This design was run with modified .lib files in place of the original ASAP7 PDK's. Gate delays, capacitances and power were changed (see the excerpt below), so these are not the results of the original ASAP7. The PDK's .lef, .gds and wire RC files are unchanged.

$ cat src/rtl/rr_dec_arbiter4.sv
// Four-requester round-robin arbiter with bounded hold time. Drives a registered
// grant index plus its one-hot decode, both forced idle when en is low.
module rr_dec_arbiter4 #(
   parameter int MAX_HOLD = 4,
   parameter int HOLD_W   = 3
) (
   input  logic       clk,
   input  logic       rst_n,
   input  logic       en,
   input  logic [3:0] req,
   output logic [3:0] gnt,
   output logic [1:0] gnt_idx,
   output logic       gnt_valid
);

   typedef enum logic {
      IDLE  = 1'b0,
      GRANT = 1'b1
   } state_t;

   localparam logic [HOLD_W-1:0] HOLD_LAST = HOLD_W'(MAX_HOLD - 1);

   state_t            state_reg, state_next;
   logic [1:0]        ptr_reg, ptr_next;
   logic [1:0]        idx_reg, idx_next;
   logic [HOLD_W-1:0] hold_reg, hold_next;
   logic              valid_reg, valid_next;
   logic [3:0]        gnt_reg, gnt_next;
   logic              release_now;

   // First set request bit scanning cyclically from start; scanning high to low
   // lets the nearest candidate overwrite the farther ones.
   function automatic logic [1:0] pick(input logic [3:0] r, input logic [1:0] start);
      logic [1:0] sel;
      logic [1:0] cand;
      sel = start;
      for (int k = 3; k >= 0; k--) begin
         cand = start + 2'(k);
         if (r[cand]) sel = cand;
      end
      return sel;
   endfunction

   always_ff @(posedge clk or negedge rst_n) begin
      if (!rst_n) begin
         state_reg <= IDLE;
         ptr_reg   <= 2'b00;
         idx_reg   <= 2'b00;
         hold_reg  <= '0;
         valid_reg <= 1'b0;
         gnt_reg   <= 4'b0000;
      end else begin
         state_reg <= state_next;
         ptr_reg   <= ptr_next;
         idx_reg   <= idx_next;
         hold_reg  <= hold_next;
         valid_reg <= valid_next;
         gnt_reg   <= gnt_next;
      end
   end

   assign release_now = !en || !req[idx_reg] || (hold_reg == HOLD_LAST);

   always_comb begin
      state_next = state_reg;
      ptr_next   = ptr_reg;
      idx_next   = idx_reg;
      hold_next  = hold_reg;
      valid_next = valid_reg;
      case (state_reg)
         IDLE: begin
            valid_next = 1'b0;
            hold_next  = '0;
            if (en && (req != 4'b0000)) begin
               idx_next   = pick(req, ptr_reg);
               valid_next = 1'b1;
               state_next = GRANT;
            end
         end
         GRANT: begin
            if (release_now) begin
               // Scanning from owner+1 puts a still-requesting owner last in line.
               ptr_next  = idx_reg + 2'd1;
               hold_next = '0;
               if (en && (req != 4'b0000)) begin
                  idx_next   = pick(req, idx_reg + 2'd1);
                  valid_next = 1'b1;
               end else begin
                  valid_next = 1'b0;
                  state_next = IDLE;
               end
            end else begin
               hold_next = hold_reg + 1'b1;
            end
         end
         default: begin
            state_next = IDLE;
            valid_next = 1'b0;
            hold_next  = '0;
         end
      endcase
   end

   // One-hot decode of the next owner, registered alongside the index.
   generate
      for (genvar gi = 0; gi < 4; gi++) begin : g_dec
         assign gnt_next[gi] = valid_next && (idx_next == 2'(gi));
      end
   endgenerate

   assign gnt       = gnt_reg;
   assign gnt_idx   = idx_reg;
   assign gnt_valid = valid_reg;

endmodule
$ cat config.mk
export PLATFORM = asap7
export DESIGN_NAME = rr_dec_arbiter4
export DESIGN_NICKNAME = d
export VERILOG_FILES = /design/src/rtl/rr_dec_arbiter4.sv
export SDC_FILE = /design/constraint.sdc
export NUM_CORES = 1
export LEC_CHECK = 0
export BC_NLDM_LIB_FILES = /design/modified/asap7sc7p5t_AO_RVT_FF_nldm_211120.lib /design/modified/asap7sc7p5t_INVBUF_RVT_FF_nldm_220122.lib /design/modified/asap7sc7p5t_OA_RVT_FF_nldm_211120.lib /design/modified/asap7sc7p5t_SIMPLE_RVT_FF_nldm_211120.lib /design/modified/asap7sc7p5t_SEQ_RVT_FF_nldm_220123.lib
export BUFFER_PORTS_ARGS = -buffer_cell BUFx4_ASAP7_75t_R
export CAP_MARGIN = 20
export CORE_MARGIN = 0.75
export CORE_UTILIZATION = 45
export CORNER = BC
export CTS_CLUSTER_SIZE = 30
export DETAILED_ROUTE_END_ITERATION = 8
export PLACE_DENSITY = 0.66
export REMOVE_ABC_BUFFERS = 1
export SYNTH_ARGS = -nofsm -noshare
export SYNTH_HDL_FRONTEND = slang
export SYNTH_SLANG_ARGS = --single-unit
$ cat constraint.sdc
# times in ps, capacitances in fF
create_clock -name clk -period 351 [get_ports clk]
set_clock_uncertainty 20 [all_clocks]
set_input_delay 17.55 -clock clk [delete_from_list [all_inputs] [get_ports clk]]
set_output_delay 17.55 -clock clk [all_outputs]
set_load 0.5 [all_outputs]
$ cat asap7_excerpts/config.mk
# Excerpt of asap7/config.mk
# A value set with ?= is a default, which the design's own settings replace.
export DONT_USE_CELLS          = *x1p*_ASAP7* *xp*_ASAP7*
export DONT_USE_CELLS          += SDF* ICG*
export IO_PLACER_H             ?= M4
export IO_PLACER_V             ?= M5
export PLACE_DENSITY ?= 0.60
export MIN_ROUTING_LAYER       ?= M2
export MIN_CLK_ROUTING_LAYER   ?= M4
export MAX_ROUTING_LAYER       ?= M7
$ cat asap7_excerpts/tech.lef
# Excerpt of asap7/lef/asap7_tech_1x_201209.lef
LAYER M1
  TYPE ROUTING ;
  DIRECTION VERTICAL ;
  PITCH 0.036 ;
  WIDTH 0.018 ;
END M1
LAYER M2
  TYPE ROUTING ;
  DIRECTION HORIZONTAL ;
  WIDTH 0.018 ;
  PITCH 0.045 0.036 ;
END M2
LAYER M3
  TYPE ROUTING ;
  DIRECTION VERTICAL ;
  PITCH 0.036 ;
  WIDTH 0.018 ;
END M3
LAYER M4
  TYPE ROUTING ;
  DIRECTION HORIZONTAL ;
  PITCH 0.048 ;
  WIDTH 0.024 ;
END M4
LAYER M5
  TYPE ROUTING ;
  DIRECTION VERTICAL ;
  PITCH 0.048 ;
  WIDTH 0.024 ;
END M5
LAYER M6
  TYPE ROUTING ;
  DIRECTION HORIZONTAL ;
  PITCH 0.064 ;
  WIDTH 0.032 ;
END M6
LAYER M7
  TYPE ROUTING ;
  DIRECTION VERTICAL ;
  PITCH 0.064 ;
  WIDTH 0.032 ;
  TYPE ROUTING ;
  DIRECTION VERTICAL ;
END M7
# Excerpt of asap7/lef/asap7sc7p5t_28_R_1x_220121a.lef
SITE asap7sc7p5t
  CLASS CORE ;
  SIZE 0.054 BY 0.270 ;
END asap7sc7p5t
$ cat asap7_excerpts/setRC.tcl
# Excerpt of asap7/setRC.tcl
# kohm/um and fF/um, for estimates until the routed wires are extracted.
set_layer_rc -layer M2 -resistance 4.62311E-02 -capacitance 1.84542E-01
set_layer_rc -layer M3 -resistance 3.63251E-02 -capacitance 1.53955E-01
set_layer_rc -layer M4 -resistance 2.03083E-02 -capacitance 1.89434E-01
set_layer_rc -layer M5 -resistance 1.93005E-02 -capacitance 1.71593E-01
set_layer_rc -layer M6 -resistance 1.18619E-02 -capacitance 1.76146E-01
set_layer_rc -layer M7 -resistance 1.25311E-02 -capacitance 1.47030E-01
set_wire_rc -signal -resistance 3.23151E-02 -capacitance 1.73323E-01
set_wire_rc -clock -resistance 5.13971E-02 -capacitance 1.44549E-01
$ cat asap7_excerpts/modified/cells.lib
/* modified .lib (not the original values) */
/* An excerpt, not the whole library; the values are the modified ones that the flow read. It holds,
   for a selection of cell families, the type with the most total area after synthesis of run 1. It
   also covers part of the worst setup path after synthesis of run 1. Some of that path's arcs have
   their delay table, with only the index points near the path's slews and loads. Of an arc's
   conditions, only those that set its delay on the path are kept. Further tables are examples, with
   their first few index points only. All files have the units and conditions of the first.
   Everything else is left out. */
/* /design/modified/asap7sc7p5t_AO_RVT_FF_nldm_211120.lib (modified) */
library (asap7sc7p5t_AO_RVT_FF_nldm_211120) {
  delay_model : table_lookup;
  capacitive_load_unit (1,ff);
  leakage_power_unit : "1pW";
  time_unit : "1ps";
  voltage_unit : "1V";
  input_threshold_pct_fall : 50;
  input_threshold_pct_rise : 50;
  nom_voltage : 0.77;
  output_threshold_pct_fall : 50;
  output_threshold_pct_rise : 50;
  slew_lower_threshold_pct_fall : 10;
  slew_lower_threshold_pct_rise : 10;
  slew_upper_threshold_pct_fall : 90;
  slew_upper_threshold_pct_rise : 90;
  lu_table_template (delay_template_7x7_x1) {
    variable_1 : input_net_transition;
    variable_2 : total_output_net_capacitance;
  }
  cell (AO211x2_ASAP7_75t_R) {
    area : 0.23328;
    pin (Y) {
      direction : output;
      function : "(A1 * A2) + (B) + (C)";
      timing () {
        related_pin : "C";
        timing_sense : positive_unate;
        timing_type : combinational;
        when : "(A1 * !A2 * !B)";
        cell_rise (delay_template_7x7_x1) {
          index_1 ("20, 40");
          index_2 ("1.44, 2.88, 5.76");
          values ( \
            "16.2455, 18.26, 21.7211", \
            "19.8376, 21.9356, 25.4577" \
          );
        }
      }
    }
    pin (A1) {
      direction : input;
      capacitance : 1.2488;
    }
    pin (A2) {
      direction : input;
      capacitance : 1.18335;
    }
    pin (B) {
      direction : input;
      capacitance : 1.12973;
    }
    pin (C) {
      direction : input;
      capacitance : 1.18008;
    }
  }
  cell (AO21x1_ASAP7_75t_R) {
    area : 0.08748;
    leakage_power () {
      value : 143.526;
    }
    pin (Y) {
      direction : output;
      function : "(A1 * A2) + (B)";
    }
    pin (A1) {
      direction : input;
      capacitance : 0.77501;
    }
    pin (A2) {
      direction : input;
      capacitance : 0.792716;
    }
    pin (B) {
      direction : input;
      capacitance : 0.793079;
    }
  }
}
/* /design/modified/asap7sc7p5t_INVBUF_RVT_FF_nldm_220122.lib (modified) */
library (asap7sc7p5t_INVBUF_RVT_FF_nldm_211120) {
  lu_table_template (delay_template_7x7_x1) {
    variable_1 : input_net_transition;
    variable_2 : total_output_net_capacitance;
  }
  power_lut_template (power_template_7x7_x1) {
    variable_1 : input_transition_time;
    variable_2 : total_output_net_capacitance;
  }
  cell (BUFx2_ASAP7_75t_R) {
    area : 0.0729;
    pin (Y) {
      direction : output;
      function : "A";
      timing () {
        related_pin : "A";
        timing_sense : positive_unate;
        timing_type : combinational;
        cell_fall (delay_template_7x7_x1) {
          index_1 ("10, 20");
          index_2 ("5.76, 11.52");
          values ( \
            "26.7098, 35.5234", \
            "30.6937, 39.4538" \
          );
        }
      }
    }
    pin (A) {
      direction : input;
      capacitance : 0.611665;
    }
  }
  cell (BUFx6f_ASAP7_75t_R) {
    area : 0.1458;
    leakage_power () {
      value : 255.711;
    }
    pin (Y) {
      direction : output;
      function : "A";
      internal_power () {
        related_pin : "A";
        rise_power (power_template_7x7_x1) {
          index_1 ("5, 10, 20");
          index_2 ("2.88, 5.76, 11.52");
          values ( \
            "1.04039, 1.0829, 1.13308", \
            "1.01496, 1.05504, 1.09083", \
            "1.00383, 1.0329, 1.05178" \
          );
        }
      }
    }
    pin (A) {
      direction : input;
      capacitance : 1.41315;
    }
  }
  cell (INVx1_ASAP7_75t_R) {
    area : 0.04374;
    leakage_power () {
      value : 33.9208;
    }
    pin (Y) {
      direction : output;
      function : "!A";
      timing () {
        related_pin : "A";
        timing_sense : negative_unate;
        timing_type : combinational;
        cell_rise (delay_template_7x7_x1) {
          index_1 ("10, 20, 40");
          index_2 ("0.72, 1.44, 2.88");
          values ( \
            "7.00985, 9.29875, 13.3435", \
            "9.20752, 12.2479, 17.0388", \
            "12.2776, 16.3094, 22.7271" \
          );
        }
      }
    }
    pin (A) {
      direction : input;
      capacitance : 0.74525;
    }
  }
}
/* /design/modified/asap7sc7p5t_OA_RVT_FF_nldm_211120.lib (modified) */
library (asap7sc7p5t_OA_RVT_FF_nldm_211120) {
  lu_table_template (delay_template_7x7_x1) {
    variable_1 : input_net_transition;
    variable_2 : total_output_net_capacitance;
  }
  power_lut_template (power_template_7x7_x1) {
    variable_1 : input_transition_time;
    variable_2 : total_output_net_capacitance;
  }
  cell (OA211x2_ASAP7_75t_R) {
    area : 0.11664;
    pin (Y) {
      direction : output;
      function : "(A1 * B * C) + (A2 * B * C)";
      timing () {
        related_pin : "A2";
        timing_sense : positive_unate;
        timing_type : combinational;
        cell_rise (delay_template_7x7_x1) {
          index_1 ("5, 10");
          index_2 ("1.44, 2.88, 5.76");
          values ( \
            "25.3409, 29.2337, 35.6223", \
            "26.9513, 30.7848, 37.1886" \
          );
        }
      }
    }
    pin (A1) {
      direction : input;
      capacitance : 0.541166;
    }
    pin (A2) {
      direction : input;
      capacitance : 0.570419;
    }
    pin (B) {
      direction : input;
      capacitance : 0.437017;
    }
    pin (C) {
      direction : input;
      capacitance : 0.447261;
    }
  }
  cell (OA21x2_ASAP7_75t_R) {
    area : 0.10206;
    leakage_power () {
      value : 185.877;
    }
    pin (Y) {
      direction : output;
      function : "(A1 * B) + (A2 * B)";
      internal_power () {
        related_pin : "B";
        when : "(!A1 * A2)";
        rise_power (power_template_7x7_x1) {
          index_1 ("5, 10, 20");
          index_2 ("1.44, 2.88");
          values ( \
            "0.322806, 0.337745", \
            "0.314034, 0.327982", \
            "0.306964, 0.316944" \
          );
        }
      }
    }
    pin (A1) {
      direction : input;
      capacitance : 0.618357;
    }
    pin (A2) {
      direction : input;
      capacitance : 0.64849;
    }
    pin (B) {
      direction : input;
      capacitance : 0.636321;
    }
  }
}
/* /design/modified/asap7sc7p5t_SIMPLE_RVT_FF_nldm_211120.lib (modified) */
library (asap7sc7p5t_SIMPLE_RVT_FF_nldm_250407) {
  lu_table_template (delay_template_7x7) {
    variable_1 : input_net_transition;
    variable_2 : total_output_net_capacitance;
  }
  cell (AND2x2_ASAP7_75t_R) {
    area : 0.08748;
    cell_leakage_power : 86.82;
    leakage_power () {
      value : 86.82;
    }
    pin (Y) {
      direction : output;
      function : "(A * B)";
    }
    pin (A) {
      direction : input;
      capacitance : 0.72953;
    }
    pin (B) {
      direction : input;
      capacitance : 0.744344;
    }
  }
  cell (AND4x1_ASAP7_75t_R) {
    area : 0.10206;
    pin (Y) {
      direction : output;
      function : "(A * B * C * D)";
      timing () {
        related_pin : "C";
        timing_sense : positive_unate;
        timing_type : combinational;
        cell_rise (delay_template_7x7) {
          index_1 ("10, 20");
          index_2 ("0.72, 1.44, 2.88");
          values ( \
            "27.255, 30.8363, 36.8299", \
            "29.0363, 32.6085, 38.5976" \
          );
        }
      }
    }
    pin (A) {
      direction : input;
      capacitance : 0.848291;
    }
    pin (B) {
      direction : input;
      capacitance : 0.791878;
    }
    pin (C) {
      direction : input;
      capacitance : 0.789623;
    }
    pin (D) {
      direction : input;
      capacitance : 0.812772;
    }
  }
  cell (NAND2x1_ASAP7_75t_R) {
    area : 0.08748;
    cell_leakage_power : 120.488;
    leakage_power () {
      value : 120.488;
    }
    pin (Y) {
      direction : output;
      function : "(!A) + (!B)";
      timing () {
        related_pin : "A";
        timing_sense : negative_unate;
        timing_type : combinational;
        cell_rise (delay_template_7x7) {
          index_1 ("5, 10, 20");
          index_2 ("0.72, 1.44, 2.88");
          values ( \
            "5.9713, 7.51304, 10.51", \
            "7.23336, 8.78431, 11.8016", \
            "9.46661, 11.312, 14.4483" \
          );
        }
      }
    }
    pin (A) {
      direction : input;
      capacitance : 1.30557;
    }
    pin (B) {
      direction : input;
      capacitance : 1.30747;
    }
  }
  cell (NOR2x1_ASAP7_75t_R) {
    area : 0.08748;
    cell_leakage_power : 42.2031;
    leakage_power () {
      value : 42.2031;
    }
    pin (Y) {
      direction : output;
      function : "(!A * !B)";
      timing () {
        related_pin : "A";
        timing_sense : negative_unate;
        timing_type : combinational;
        cell_rise (delay_template_7x7) {
          index_1 ("5, 10, 20");
          index_2 ("0.72, 1.44");
          values ( \
            "6.6585, 8.51233", \
            "7.85451, 9.76751", \
            "9.39535, 11.6762" \
          );
        }
      }
    }
    pin (A) {
      direction : input;
      capacitance : 1.24196;
    }
    pin (B) {
      direction : input;
      capacitance : 1.25878;
    }
  }
  cell (OR4x1_ASAP7_75t_R) {
    area : 0.10206;
    cell_leakage_power : 70.3388;
    leakage_power () {
      value : 70.3388;
    }
    pin (Y) {
      direction : output;
      function : "(A) + (B) + (C) + (D)";
      timing () {
        related_pin : "B";
        timing_sense : positive_unate;
        timing_type : combinational;
        cell_rise (delay_template_7x7) {
          index_1 ("20, 40");
          index_2 ("0.72, 1.44");
          values ( \
            "18.9807, 21.7926", \
            "22.7088, 25.5456" \
          );
        }
      }
    }
    pin (A) {
      direction : input;
      capacitance : 0.670069;
    }
    pin (B) {
      direction : input;
      capacitance : 0.625918;
    }
    pin (C) {
      direction : input;
      capacitance : 0.624581;
    }
    pin (D) {
      direction : input;
      capacitance : 0.643052;
    }
  }
  cell (TIEHIx1_ASAP7_75t_R) {
    area : 0.04374;
    cell_leakage_power : 1.77293;
    leakage_power () {
      value : 1.77293;
    }
    pin (H) {
      direction : output;
      function : "1";
    }
  }
  cell (XOR2x2_ASAP7_75t_R) {
    area : 0.16038;
    cell_leakage_power : 146.68;
    leakage_power () {
      value : 146.68;
    }
    pin (Y) {
      direction : output;
      function : "(A * !B) + (!A * B)";
      timing () {
        related_pin : "A";
        timing_sense : non_unate;
        timing_type : combinational;
        cell_rise (delay_template_7x7) {
          index_1 ("5, 10");
          index_2 ("1.44, 2.88");
          values ( \
            "22.5321, 25.0538", \
            "23.9633, 26.4891" \
          );
        }
      }
    }
    pin (A) {
      direction : input;
      capacitance : 1.19499;
    }
    pin (B) {
      direction : input;
      capacitance : 1.29809;
    }
  }
}
/* /design/modified/asap7sc7p5t_SEQ_RVT_FF_nldm_220123.lib (modified) */
library (asap7sc7p5t_SEQ_RVT_FF_nldm_220123) {
  lu_table_template (delay_template_7x7) {
    variable_1 : input_net_transition;
    variable_2 : total_output_net_capacitance;
  }
  power_lut_template (passive_power_template_7x1) {
    variable_1 : input_transition_time;
  }
  cell (DFFASRHQNx1_ASAP7_75t_R) {
    area : 0.37908;
    leakage_power () {
      value : 369.902;
    }
    pin (QN) {
      direction : output;
      function : "IQN";
      timing () {
        related_pin : "CLK";
        timing_sense : non_unate;
        timing_type : rising_edge;
        cell_fall (delay_template_7x7) {
          index_1 ("5, 10");
          index_2 ("0.72, 1.44");
          values ( \
            "40.1746, 44.4848", \
            "41.8601, 46.1757" \
          );
        }
      }
    }
    pin (CLK) {
      direction : input;
      capacitance : 0.669192;
      internal_power () {
        when : "(!D * !RESETN * !SETN * !QN)";
        rise_power (passive_power_template_7x1) {
          index_1 ("5, 10, 20");
          values ( \
            "0.351225, 0.346143, 0.341221" \
          );
        }
      }
    }
    pin (D) {
      direction : input;
      capacitance : 0.829161;
    }
    pin (RESETN) {
      direction : input;
      capacitance : 1.06787;
    }
    pin (SETN) {
      direction : input;
      capacitance : 1.54873;
    }
    ff (IQN,IQNN) {
      clear : "!SETN";
      clocked_on : "CLK";
      next_state : "!D";
      preset : "!RESETN";
    }
  }
}
The following results are with the modified .lib, not the original.
[Cells and area after synthesis of run 1, for the excerpt's cell types]
Instances and area
  DFFASRHQNx1: number 13, area of all instances 4.928 um^2
  OA21x2: number 8, area of all instances 0.816 um^2
  BUFx6f: number 5, area of all instances 0.729 um^2
  AND2x2: number 8, area of all instances 0.700 um^2
  AO21x1: number 8, area of all instances 0.700 um^2
  INVx1: number 15, area of all instances 0.656 um^2
  OR4x1: number 5, area of all instances 0.510 um^2
  NOR2x1: number 5, area of all instances 0.437 um^2
  NAND2x1: number 4, area of all instances 0.350 um^2
  OA211x2: number 3, area of all instances 0.350 um^2
  XOR2x2: number 2, area of all instances 0.321 um^2
  AO211x2: number 1, area of all instances 0.233 um^2
  AND4x1: number 2, area of all instances 0.204 um^2
  BUFx2: number 2, area of all instances 0.146 um^2
  TIEHIx1: number 1, area of all instances 0.044 um^2
  types not in the excerpt (22): number 32, area of all instances 3.951 um^2
  all cells: number 114, area of all instances 15.076 um^2

[Slew, load and delay along the worst setup path after synthesis of run 1]
No wires, ideal clock.
Start of the path
  path kind: register to register
  launch clock arrival: 0.0 ps
Arc by arc
  DFFASRHQNx1: pins CLK to QN, transitions rise to fall, input slew 0.0 ps, fanout 1, output load 0.61 fF, cell delay 37.8 ps, output arrival 37.8 ps
  BUFx2: pins A to Y, transitions fall to fall, input slew 15.0 ps, fanout 8, output load 6.29 fF, cell delay 29.5 ps, output arrival 67.4 ps
  INVx1: pins A to Y, transitions fall to rise, input slew 23.7 ps, fanout 4, output load 2.85 fF, cell delay 18.0 ps, output arrival 85.3 ps
  OR4x1: pins B to Y, transitions rise to rise, input slew 23.4 ps, fanout 1, output load 0.79 fF, cell delay 19.9 ps, output arrival 105.2 ps
  AND4x1: pins C to Y, transitions rise to rise, input slew 10.2 ps, fanout 2, output load 1.95 fF, cell delay 33.0 ps, output arrival 138.2 ps
  AND5x1: pins E to Y, transitions rise to rise, input slew 21.9 ps, fanout 2, output load 2.50 fF, cell delay 44.7 ps, output arrival 182.9 ps
  AO211x2: pins C to Y, transitions rise to rise, input slew 28.1 ps, fanout 2, output load 1.22 fF, cell delay 17.4 ps, output arrival 200.3 ps
  OA211x2: pins A2 to Y, transitions rise to rise, input slew 7.4 ps, fanout 1, output load 0.83 fF, cell delay 24.5 ps, output arrival 224.8 ps
At the end point
  data arrival time: 224.8 ps
  data required time: 314.4 ps
  path slack: 89.6 ps

The following results are with the modified .lib, not the original.
==> results of run 1 <==
==> synth_stat cells (all sizes together) <==
| master | number |
|---|---|
| AND4 | 4 |
| AND5 | 1 |
| AO31 | 1 |
| AO221 | 1 |
| OAI21 | 1 |
| AO21 | 9 |
| AOI22 | 1 |
| BUF | 9 |
| INV | 16 |
| AO211 | 1 |
| OA211 | 3 |
| OR3 | 3 |
| TIEHI | 1 |
| AOI211 | 2 |
| DFFASRHQN | 13 |
| XOR2 | 2 |
| OR4 | 6 |
| OA21 | 8 |
| AOI21 | 2 |
| OR2 | 1 |
| NAND2 | 5 |
| NOR3 | 2 |
| AND2 | 8 |
| AOI221 | 1 |
| AND3 | 6 |
| NOR2 | 5 |
| AO22 | 2 |
==> kinds of logic after synthesis <==
group	Yosys count	synth area share [%]
AOI/OAI and AO/OA	32	25.9
buffers and inverters	25	12.3
other	1	0.290
xor gates and xnor gates	2	2.13
DFF	13	32.7
and+or+nand+nor	41	26.7
==> path summary, 6_finish.rpt <==
path | start | end | slack, ps | depth (start not counted)
worst max register to register | ptr_reg[0] | gnt[2] | 75 | 6
worst max-delay path | ptr_reg[0] | gnt[2] | 75 | 6
min in group clk | en | state_reg | 15 | 5
max in group asynchronous | rst_n | hold_reg[0] | 282 | 4
worst min register to register | gnt_valid | gnt_valid | 44 | 2
worst min-delay path | rst_n | gnt[1] | 13 | 4
==> area by class of cell <==
type,instances,area (um^2)
inverter,16,0.773
clock buffer,4,0.321
tap,42,1.22
fill,193,15.0
multi-input combinational,75,8.25
tie,13,0.569
timing repair buffer,18,1.69
sequential,13,4.93
==> report_power, final <==
part / internal, W / switching (W) / total (W) / leakage, nW
logic: 0.000120 / 0.0000732 / 0.000193 / 8.48
registers: 0.0000719 / 0.0000318 / 0.000104 / 2.77
clock network: 0.0000292 / 0.0000215 / 0.0000507 / 0.202
total: 0.000221 / 0.000126 / 0.000348 / 11.5
==> metrics by stage <==
step	worst slack [ps]	hold WS, ps	utilization (%)	std cells
floorplan	87.6	-21.0	-	117
global placement	82.6	8.73	52.1	172
detailed placement	78.0	8.50	52.1	172
CTS	75.6	13.2	54.2	181
global route	66.8	13.8	54.2	181
finish	75.3	12.9	54.2	181
==> critical path: stages, from the launching register on <==
cell and delay, ps:
DFFASRHQNx1 71, INVx1 26, OR4x1 22, AND4x1 35
AND5x1 46, AO211x2 18, OA211x2 25
==> what timing repair did <==
| item | in CTS | in global routing |
|---|---|---|
| hold endpoints to repair | 15 | 0 |
| hold buffers | 5 | 0 |
| gates resized for setup | 0 | 0 |
==> per-layer routing <==
layer	global-route usage, %	share of wire, %	vias up
M5	2.32	2.0	0
M6	0	0	0
M4	1.80	7.6	4
M3	14.1	53	36
M7	0	0	-
M2	13.5	37	569
M1	-	-	432
==> key figures, run 1 <==
Outcome
  – Status: complete, no violations

Synthesis
  – Synthesis Warnings: 1
  – Area contributors post-synth: DFFASRHQNx1 33%, OA21x2 5.4%, BUFx6f 4.8%
  – Synthesized area per cell: 0.132 um^2
  – Yosys top cell by area: DFFASRHQNx1
  – Post-synthesis cell type count: 37
  – Syn Inst Count: 114
  – Register bit count reported by yosys: 13
  – Post-synthesis sequential area ratio: 32.7%
  – Share of the synthesized area in the top cell type: 32.7%
  – Post-Syn Area: 15.1 um^2

Worst setup path
  – CP Launch Type: flip-flop
  – CP Class: reg -> reg
  – CP max FO: 8
  – CP Data Arrival Time: 286 ps
  – Worst Path Required: 361 ps
  – Worst setup EP type: flip-flop

Global routing
  – Aggregate global-route resource usage: 6.51%
  – Grt ovf: 0
  – Vias in the first global route: 997
  – First-pass GRT wire length: 434 um
  – Largest net degree at the start of global routing: 14

Floorplan
  – Num ports: 14
  – FP Rows: 21
  – Core area: 32.8 um^2
  – Initial Util: 46.0%
  – Die span in x: 7.29 um
  – Total Die Area: 53.1 um^2
  – Die height: 7.29 um

CTS
  – Clock transition at the registers of the reported paths: 25 ps
  – Clock Latency Late Sink: 42 ps
  – H-tree depth: 1
  – Cts bufs inserted: 3
  – CTS root buf: BUFx2
  – TritonCTS clock tree: done
  – Maximum clock insertion buffer count: 2
  – Post-CTS Setup Inserts: 0
  – Clock sink count: 13

STA
  – Total Neg Setup Slack: 0 ps
  – RSZ-0062 raised after global routing: no
  – Slew Viols, Final: 0
  – Min Tclk post-route: 276 ps
  – Relative slew slack: 75.2%
  – Highest clock rate: 3.63 GHz
  – Setup violators final: 0
  – Worst Tran Pin Value: 79.4 ps
  – Tcrit/Tclk final: 78.5%
  – Final Hold Fails: 0

Drt
  – WL per Instance: 1.39 um
  – Post-route ant nets: 0
  – M4 wire length: 19 um
  – Initial DRC Count: 11
  – M2 wire length: 93 um
  – M3 routed WL: 132 um
  – Vias: 1,041
  – Drt drc: 0
  – Drt via density: 5.75
  – First-pass iteration count of the detailed router: 2
  – Routed wire length: 251 um

Layout
  – Most common cell after layout, fill and taps aside: INVx1
  – Ant. Diodes: 0
  – Number of flip-flops in the largest register: 4
  – Final non-filler cell area: 17.8 um^2
  – Nets: 147
  – Layout overhead on the synthesized area: 17.8%
  – Most frequent cells in the layout: 15 x INVx1, 14 x BUFx4, 13 x DFFASRHQNx1, 13 x TIEHIx1
  – Proportion of layout cells with a drive suffix above 1: 38.8%

Pwr
  – VDD IR max: 8330 uV
  – Total power: 0.000348 W
  – Power per Cell Area: 19,600 nW/um^2
  – Leak: 11.5 nW

Job
  – Max-Cap Viols: 0

Worst hold path
  – Type of the most critical hold path: in -> async

Place
  – Placement Cell Area: 17.1 um^2
  – # port buffers: 13
  – Placer congestion estimate: 0.463
  – DPL Wire Length: 202 um
(Power assumes the default switching activity.)
==> run 2, diff against run 1 <==
==> constraint.sdc (replaced) <==
# times in ps, capacitances in fF
create_clock -name clk -period 260 [get_ports clk]
set_clock_uncertainty 20 [all_clocks]
set_input_delay 13 -clock clk [delete_from_list [all_inputs] [get_ports clk]]
set_output_delay 13 -clock clk [all_outputs]
set_load 0.5 [all_outputs]
The following results are with the modified .lib, not the original.
==> key figures, run 2 (synthesis gave the netlist of run 1 again) <==
Outcome
  – Status: complete, no violations (unchanged)

STA
  – Setup violators final: 0 (unchanged)
  – Tcrit/Tclk final: 98.1% (was 78.5%)
  – Highest clock rate: 3.92 GHz (was 3.63 GHz)
  – Worst Tran Pin Value: 68.1 ps (was 79.4 ps)
  – Slew Viols, Final: 0 (unchanged)
  – RSZ-0062 raised after global routing: no (unchanged)
  – Relative slew slack: 78.7% (was 75.2%)
  – Total Neg Setup Slack: 0 ps (unchanged)
  – Min Tclk post-route: 255 ps (was 276 ps)
  – Final Hold Fails: 0 (unchanged)

Pwr
  – Power per Cell Area: 27,400 nW/um^2 (was 19,600 nW/um^2)
  – VDD IR max: 12,700 uV (was 8330 uV)
  – Leak: 12.6 nW (was 11.5 nW)

Worst setup path
  – Crit Reg-Reg Startpoint: ptr_reg[1] (was ptr_reg[0])
  – Worst R2R End: gnt[2] (unchanged)
  – CP Class: reg -> reg (unchanged)
  – Reg2reg setup slack: 5 ps (was 75 ps)
  – CP max FO: 7 (was 8)
  – Worst setup EP type: flip-flop (unchanged)
  – Crit path from: ptr_reg[1] (was ptr_reg[0])
  – Register-to-Register Path Depth: 6 (unchanged)
  – CP Launch Type: flip-flop (unchanged)
  – CP Data Arrival Time: 271 ps (was 286 ps)
  – Worst Path Required: 276 ps (was 361 ps)

CTS
  – CTS root buf: BUFx2 (unchanged)
  – Maximum clock insertion buffer count: 2 (unchanged)
  – Clock sink count: 13 (unchanged)
  – Cts bufs inserted: 3 (unchanged)
  – TritonCTS clock tree: done (unchanged)
  – Clock transition at the registers of the reported paths: 26 ps (was 25 ps)
  – Clock Latency Late Sink: 41 ps (was 42 ps)
  – H-tree depth: 1 (unchanged)
  – Post-CTS Resized: 0 (unchanged)

Place
  – DPL Wire Length: 220 um (was 202 um)
  – Cells after DPL: 183 (was 172)
  – # port buffers: 13 (unchanged)
  – Placer congestion estimate: 0.470 (was 0.463)

Layout
  – Nets: 159 (was 147)
  – Number of flip-flops in the largest register: 4 (unchanged)
  – Most frequent cells in the layout: 15 x INVx1, 14 x BUFx4, 13 x DFFASRHQNx1, 13 x TIEHIx1 (unchanged)
  – Proportion of layout cells with a drive suffix above 1: 43.7% (was 38.8%)
  – Final cell count without fillers: 193 (was 181)
  – Layout overhead on the synthesized area: 26.3% (was 17.8%)
  – Most common cell after layout, fill and taps aside: INVx1 (unchanged)
  – Ant. Diodes: 0 (unchanged)

Global routing
  – Largest net degree at the start of global routing: 14 (unchanged)
  – Aggregate global-route resource usage: 7.04% (was 6.51%)
  – Vias in the first global route: 1,100 (was 997)
  – First-pass GRT wire length: 470 um (was 434 um)
  – Grt ovf: 0 (unchanged)

Drt
  – Vias: 1,100 (was 1,041)
  – WL per Instance: 1.39 um (about the same)
  – Drt via density: 5.70 (was 5.75)
  – Drt drc: 0 (unchanged)
  – First-pass iteration count of the detailed router: 2 (unchanged)
  – Post-route ant nets: 0 (unchanged)
  – Routed wire length: 269 um (was 251 um)
  – Initial DRC Count: 22 (was 11)

Floorplan
  – Die span in x: 7.29 um (unchanged)
  – Initial Util: 46.0% (unchanged)
  – Core area: 32.8 um^2 (unchanged)
  – Die height: 7.29 um (unchanged)
  – Total Die Area: 53.1 um^2 (unchanged)
  – Num ports: 14 (unchanged)
  – FP Rows: 21 (unchanged)

Worst hold path
  – Hold Path Depth: 4
  – Hold EP: state_reg
  – Hold Path Origin: req[2]
  – Type of the most critical hold path: in -> reg (was in -> async)

Job
  – Max-Cap Viols: 0 (unchanged)
## run 2: cell type report
class                   instances  area [um^2]
flip-flops and latches         13         4.93
clock buffers                   4        0.321
well taps                      42         1.22
multi-input cells              75         8.25
repair buffers                 30         2.97
inverters                      16        0.773
tie cells                      13        0.569
fillers                       190         13.7
## run 2: layer usage
layer	GRT usage [%]	vias to the layer above	wire, um
M2	14.5	597	102
M7	0	-	0
M5	1.81	0	4
M1	-	456	-
M3	16.0	44	140
M4	1.80	3	21
M6	0	0	0
## run 2: where the power goes
group | total (W) | switching (W) | internal [W] | leakage, nW
logic | 0.000334 | 0.000128 | 0.000207 | 9.58
clock network | 0.0000680 | 0.0000286 | 0.0000394 | 0.202
registers | 0.000119 | 0.0000223 | 0.0000969 | 2.77
total | 0.000522 | 0.000178 | 0.000343 | 12.6
## run 2: how the worst max path moves through the flow
stage | endpoint | slack (ps) | cells past startpoint
finish | gnt[2] | 5 | 6
global route | gnt[2] | 0.7 | 6
CTS | gnt[2] | 2 | 6
detailed placement | gnt[3] | 3 | 6
global placement | gnt[3] | 3 | 6
floorplan | gnt[2] | -3 | 6
## run 2: repair_timing
item | in CTS | in global routing
hold buffers | 5 | 0
pin swaps | 0 | 5
endpoints found under the setup margin | 1 | 2
endpoints found under the hold margin | 14 | 0
setup buffers | 1 | 0
## run 2: critical path: stages (launching register included)
cell	delay, ps
DFFASRHQNx1	70
AND2x2	30
OA21x2	23
OA211x2	30
AO221x1	22
AO21x2	18
OA211x2	35
## run 2: stage by stage
| stage | hold WS (ps) | total power (W) | worst slack (ps) | util [%] | area [um^2] |
|---|---|---|---|---|---|
| after floorplan | -25.6 | 0.000335 | -3.44 | - | 14.5 |
| after global placement | 4.26 | 0.000439 | 3.19 | 55.6 | 18.2 |
| after detailed placement | 3.81 | 0.000442 | 3.40 | 55.6 | 18.2 |
| after CTS | 4.72 | 0.000524 | 2.28 | 58.1 | 19.0 |
| after global routing | 4.59 | 0.000539 | 0.746 | 58.1 | 19.0 |
| final | 5.43 | 0.000522 | 5.06 | 58.1 | 19.0 |
==> run 3, diff against run 2 <==
--- a/config.mk
+++ b/config.mk
@@ -8,6 +8,7 @@
 export BC_NLDM_LIB_FILES = /design/modified/asap7sc7p5t_AO_RVT_FF_nldm_211120.lib /design/modified/asap7sc7p5t_INVBUF_RVT_FF_nldm_220122.lib /design/modified/asap7sc7p5t_OA_RVT_FF_nldm_211120.lib /design/modified/asap7sc7p5t_SIMPLE_RVT_FF_nldm_211120.lib /design/modified/asap7sc7p5t_SEQ_RVT_FF_nldm_220123.lib
 export BUFFER_PORTS_ARGS = -buffer_cell BUFx4_ASAP7_75t_R
 export CAP_MARGIN = 20
+export CORE_ASPECT_RATIO = 2
 export CORE_MARGIN = 0.75
 export CORE_UTILIZATION = 45
 export CORNER = BC
The following results are with the modified .lib, not the original.
==> key figures, run 3 (synthesis gave the netlist of run 1 again) <==
Worst setup path
  – Crit path cell chain: BUFx6f -> OR4x1 -> AND4x1 -> AND5x1 -> AOI211x1 -> AND4x2 (was AND2x2 -> OA21x2 -> OA211x2 -> AO221x1 -> AO21x2 -> OA211x2)
  – Worst R2R End: gnt[3] (was gnt[2])
  – Slowest CP cell: DFFASRHQNx1 (unchanged)
  – CP Data Arrival Time: 263 ps (was 271 ps)
  – Buf+Inv Stages, Crit Path: 1 (was 0)
  – CP max FO: 4 (was 7)
  – CP Class: reg -> reg (unchanged)
  – Worst Path Required: 267 ps (was 276 ps)
  – Reg2reg setup slack: 4 ps (was 5 ps)
  – Worst setup EP type: flip-flop (unchanged)
  – CP Launch Type: flip-flop (unchanged)
  – Crit Reg-Reg Startpoint: ptr_reg[0] (was ptr_reg[1])
  – CP top delay family: simple AND/OR/NAND/NOR gates (was compound AO/OA/AOI/OAI gates)
  – Worst path max stage delay: 58 ps (was 70 ps)
  – Register-to-Register Path Depth: 6 (unchanged)

Drt
  – Drt via density: 5.33 (was 5.70)
  – Post-route ant nets: 0 (unchanged)
  – Routed wire length: 270 um (was 269 um)
  – WL per Instance: 1.28 um (was 1.39 um)
  – First-pass iteration count of the detailed router: 4 (was 2)
  – Initial DRC Count: 9 (was 22)
  – Vias: 1,125 (was 1,100)
  – Drt drc: 0 (unchanged)

Layout
  – Number of flip-flops in the largest register: 4 (unchanged)
  – Most frequent cells in the layout: 14 x INVx1, 14 x BUFx4, 13 x DFFASRHQNx1, 13 x TIEHIx1 (was 15 x INVx1, 14 x BUFx4, 13 x DFFASRHQNx1, 13 x TIEHIx1)
  – Layout overhead on the synthesized area: 29.9% (was 26.3%)
  – Proportion of layout cells with a drive suffix above 1: 44.4% (was 43.7%)
  – Final cell count without fillers: 211 (was 193)
  – Final non-filler cell area: 19.6 um^2 (was 19.0 um^2)
  – Ant. Diodes: 0 (unchanged)
  – Nets: 159 (unchanged)

Place
  – Placer congestion estimate: 0.541 (was 0.470)
  – DPL Wire Length: 219 um (was 220 um)
  – Cells after DPL: 201 (was 183)
  – Placement Cell Area: 18.8 um^2 (was 18.2 um^2)
  – # port buffers: 13 (unchanged)

STA
  – Min Tclk post-route: 256 ps (was 255 ps)
  – Highest clock rate: 3.90 GHz (was 3.92 GHz)
  – Slew Viols, Final: 0 (unchanged)
  – Setup violators final: 0 (unchanged)
  – WHS: 5.34 ps (was 5.43 ps)
  – Tcrit/Tclk final: 98.5% (was 98.1%)
  – RSZ-0062 raised after global routing: yes (was no)
  – Relative slew slack: 79.4% (was 78.7%)
  – Worst Tran Pin Value: 65.9 ps (was 68.1 ps)
  – Final Hold Fails: 0 (unchanged)

CTS
  – Clock Latency Late Sink: 42 ps (was 41 ps)
  – CTS root buf: BUFx2 (unchanged)
  – Clock sink count: 13 (unchanged)
  – Cts bufs inserted: 3 (unchanged)
  – Clock transition at the registers of the reported paths: 26 ps (about the same)
  – Maximum clock insertion buffer count: 2 (unchanged)
  – TritonCTS clock tree: done (unchanged)
  – H-tree depth: 1 (unchanged)

Global routing
  – Aggregate global-route resource usage: 6.86% (was 7.04%)
  – First-pass GRT wire length: 454 um (was 470 um)
  – Grt ovf: 0 (unchanged)
  – Largest net degree at the start of global routing: 14 (unchanged)
  – Vias in the first global route: 1,062 (was 1,100)

Floorplan
  – Initial Util: 46.0% (about the same)
  – Die span in x: 5.59 um (was 7.29 um)
  – Die height: 9.68 um (was 7.29 um)
  – Num ports: 14 (unchanged)
  – Total Die Area: 54.2 um^2 (was 53.1 um^2)
  – Core area: 32.8 um^2 (about the same)
  – FP Rows: 30 (was 21)

Worst hold path
  – Hold Path Depth: 4 (unchanged)
  – Type of the most critical hold path: in -> reg (unchanged)
  – Hold EP: state_reg (unchanged)
  – Hold Path Origin: req[1] (was req[2])

Job
  – Max-Cap Viols: 0 (unchanged)

Outcome
  – Status: complete, no violations (unchanged)

Pwr
  – Leak: 12.6 nW (about the same)
  – Power per Cell Area: 27,100 nW/um^2 (was 27,400 nW/um^2)
  – VDD IR max: 9100 uV (was 12,700 uV)
## run 3: cell count changes in the layout (fill, tap and decap cells not counted)
cell / previous run / this run
INVx1: 15 / 14
INVx2: 0 / 1
## run 3: how the worst max path moves through the flow
| stage | start | end | slack [ps] | depth (start not counted) |
|---|---|---|---|---|
| 2_1_floorplan | ptr_reg[0] | gnt[2] | -3 | 6 |
| 3_3_place_gp | ptr_reg[0] | gnt[3] | 7 | 6 |
| 3_5_place_dp | ptr_reg[0] | gnt[3] | 5 | 6 |
| 4_1_cts | ptr_reg[0] | gnt[3] | 4 | 6 |
| 5_1_grt | ptr_reg[0] | gnt[3] | -2 | 6 |
| 6_report | ptr_reg[0] | gnt[3] | 4 | 6 |
## run 3: worst min-delay path, delay by kind of cell
kind          cells  cell delay, ps
buf+inv           2              26
simple gates      2              26
## run 3: metrics by stage
step	util [%]	TNS, ps	setup WS [ps]	total power, W
2_1_floorplan	-	-3.44	-3.44	0.000335
3_3_place_gp	57.3	0	7.03	0.000453
3_5_place_dp	57.3	0	4.59	0.000453
4_1_cts	59.4	0	4.39	0.000523
5_1_grt	59.7	-1.57	-1.57	0.000545
6_report	59.7	0	3.79	0.000531
## run 3: area by class of cell
| class | instances | area [um^2] |
|---|---|---|
| clock buffer | 4 | 0.321 |
| fill | 194 | 13.2 |
| inverter | 16 | 0.787 |
| multi-input combinational | 75 | 8.25 |
| sequential | 13 | 4.93 |
| tap | 60 | 1.75 |
| tie | 13 | 0.569 |
| timing repair buffer | 30 | 2.97 |
## run 3: routing by layer
| layer | GRT usage (%) | wire length (um) | part of all wire [%] |
|---|---|---|---|
| M2 | 14.2 | 99 | 37 |
| M3 | 15.5 | 154 | 57 |
| M4 | 1.78 | 13 | 4.8 |
| M5 | 1.31 | 3 | 1.1 |
| M6 | 0 | 0 | 0 |
| M7 | 0 | 0 | 0 |
## run 3: power by group
group | leakage [nW] | switching (W) | internal (W)
Clock | 0.202 | 0.0000295 | 0.0000394
Combinational | 9.61 | 0.000136 | 0.000211
Sequential | 2.77 | 0.0000179 | 0.0000969
Total | 12.6 | 0.000183 | 0.000348
## run 3: what timing repair did
item | in CTS | in global routing
endpoints found under the setup margin | 1 | 1
gates resized for setup | 0 | 1
hold endpoints to repair | 16 | 0
setup buffers | 0 | 1
pin swaps | 1 | 3
hold buffers | 5 | 0
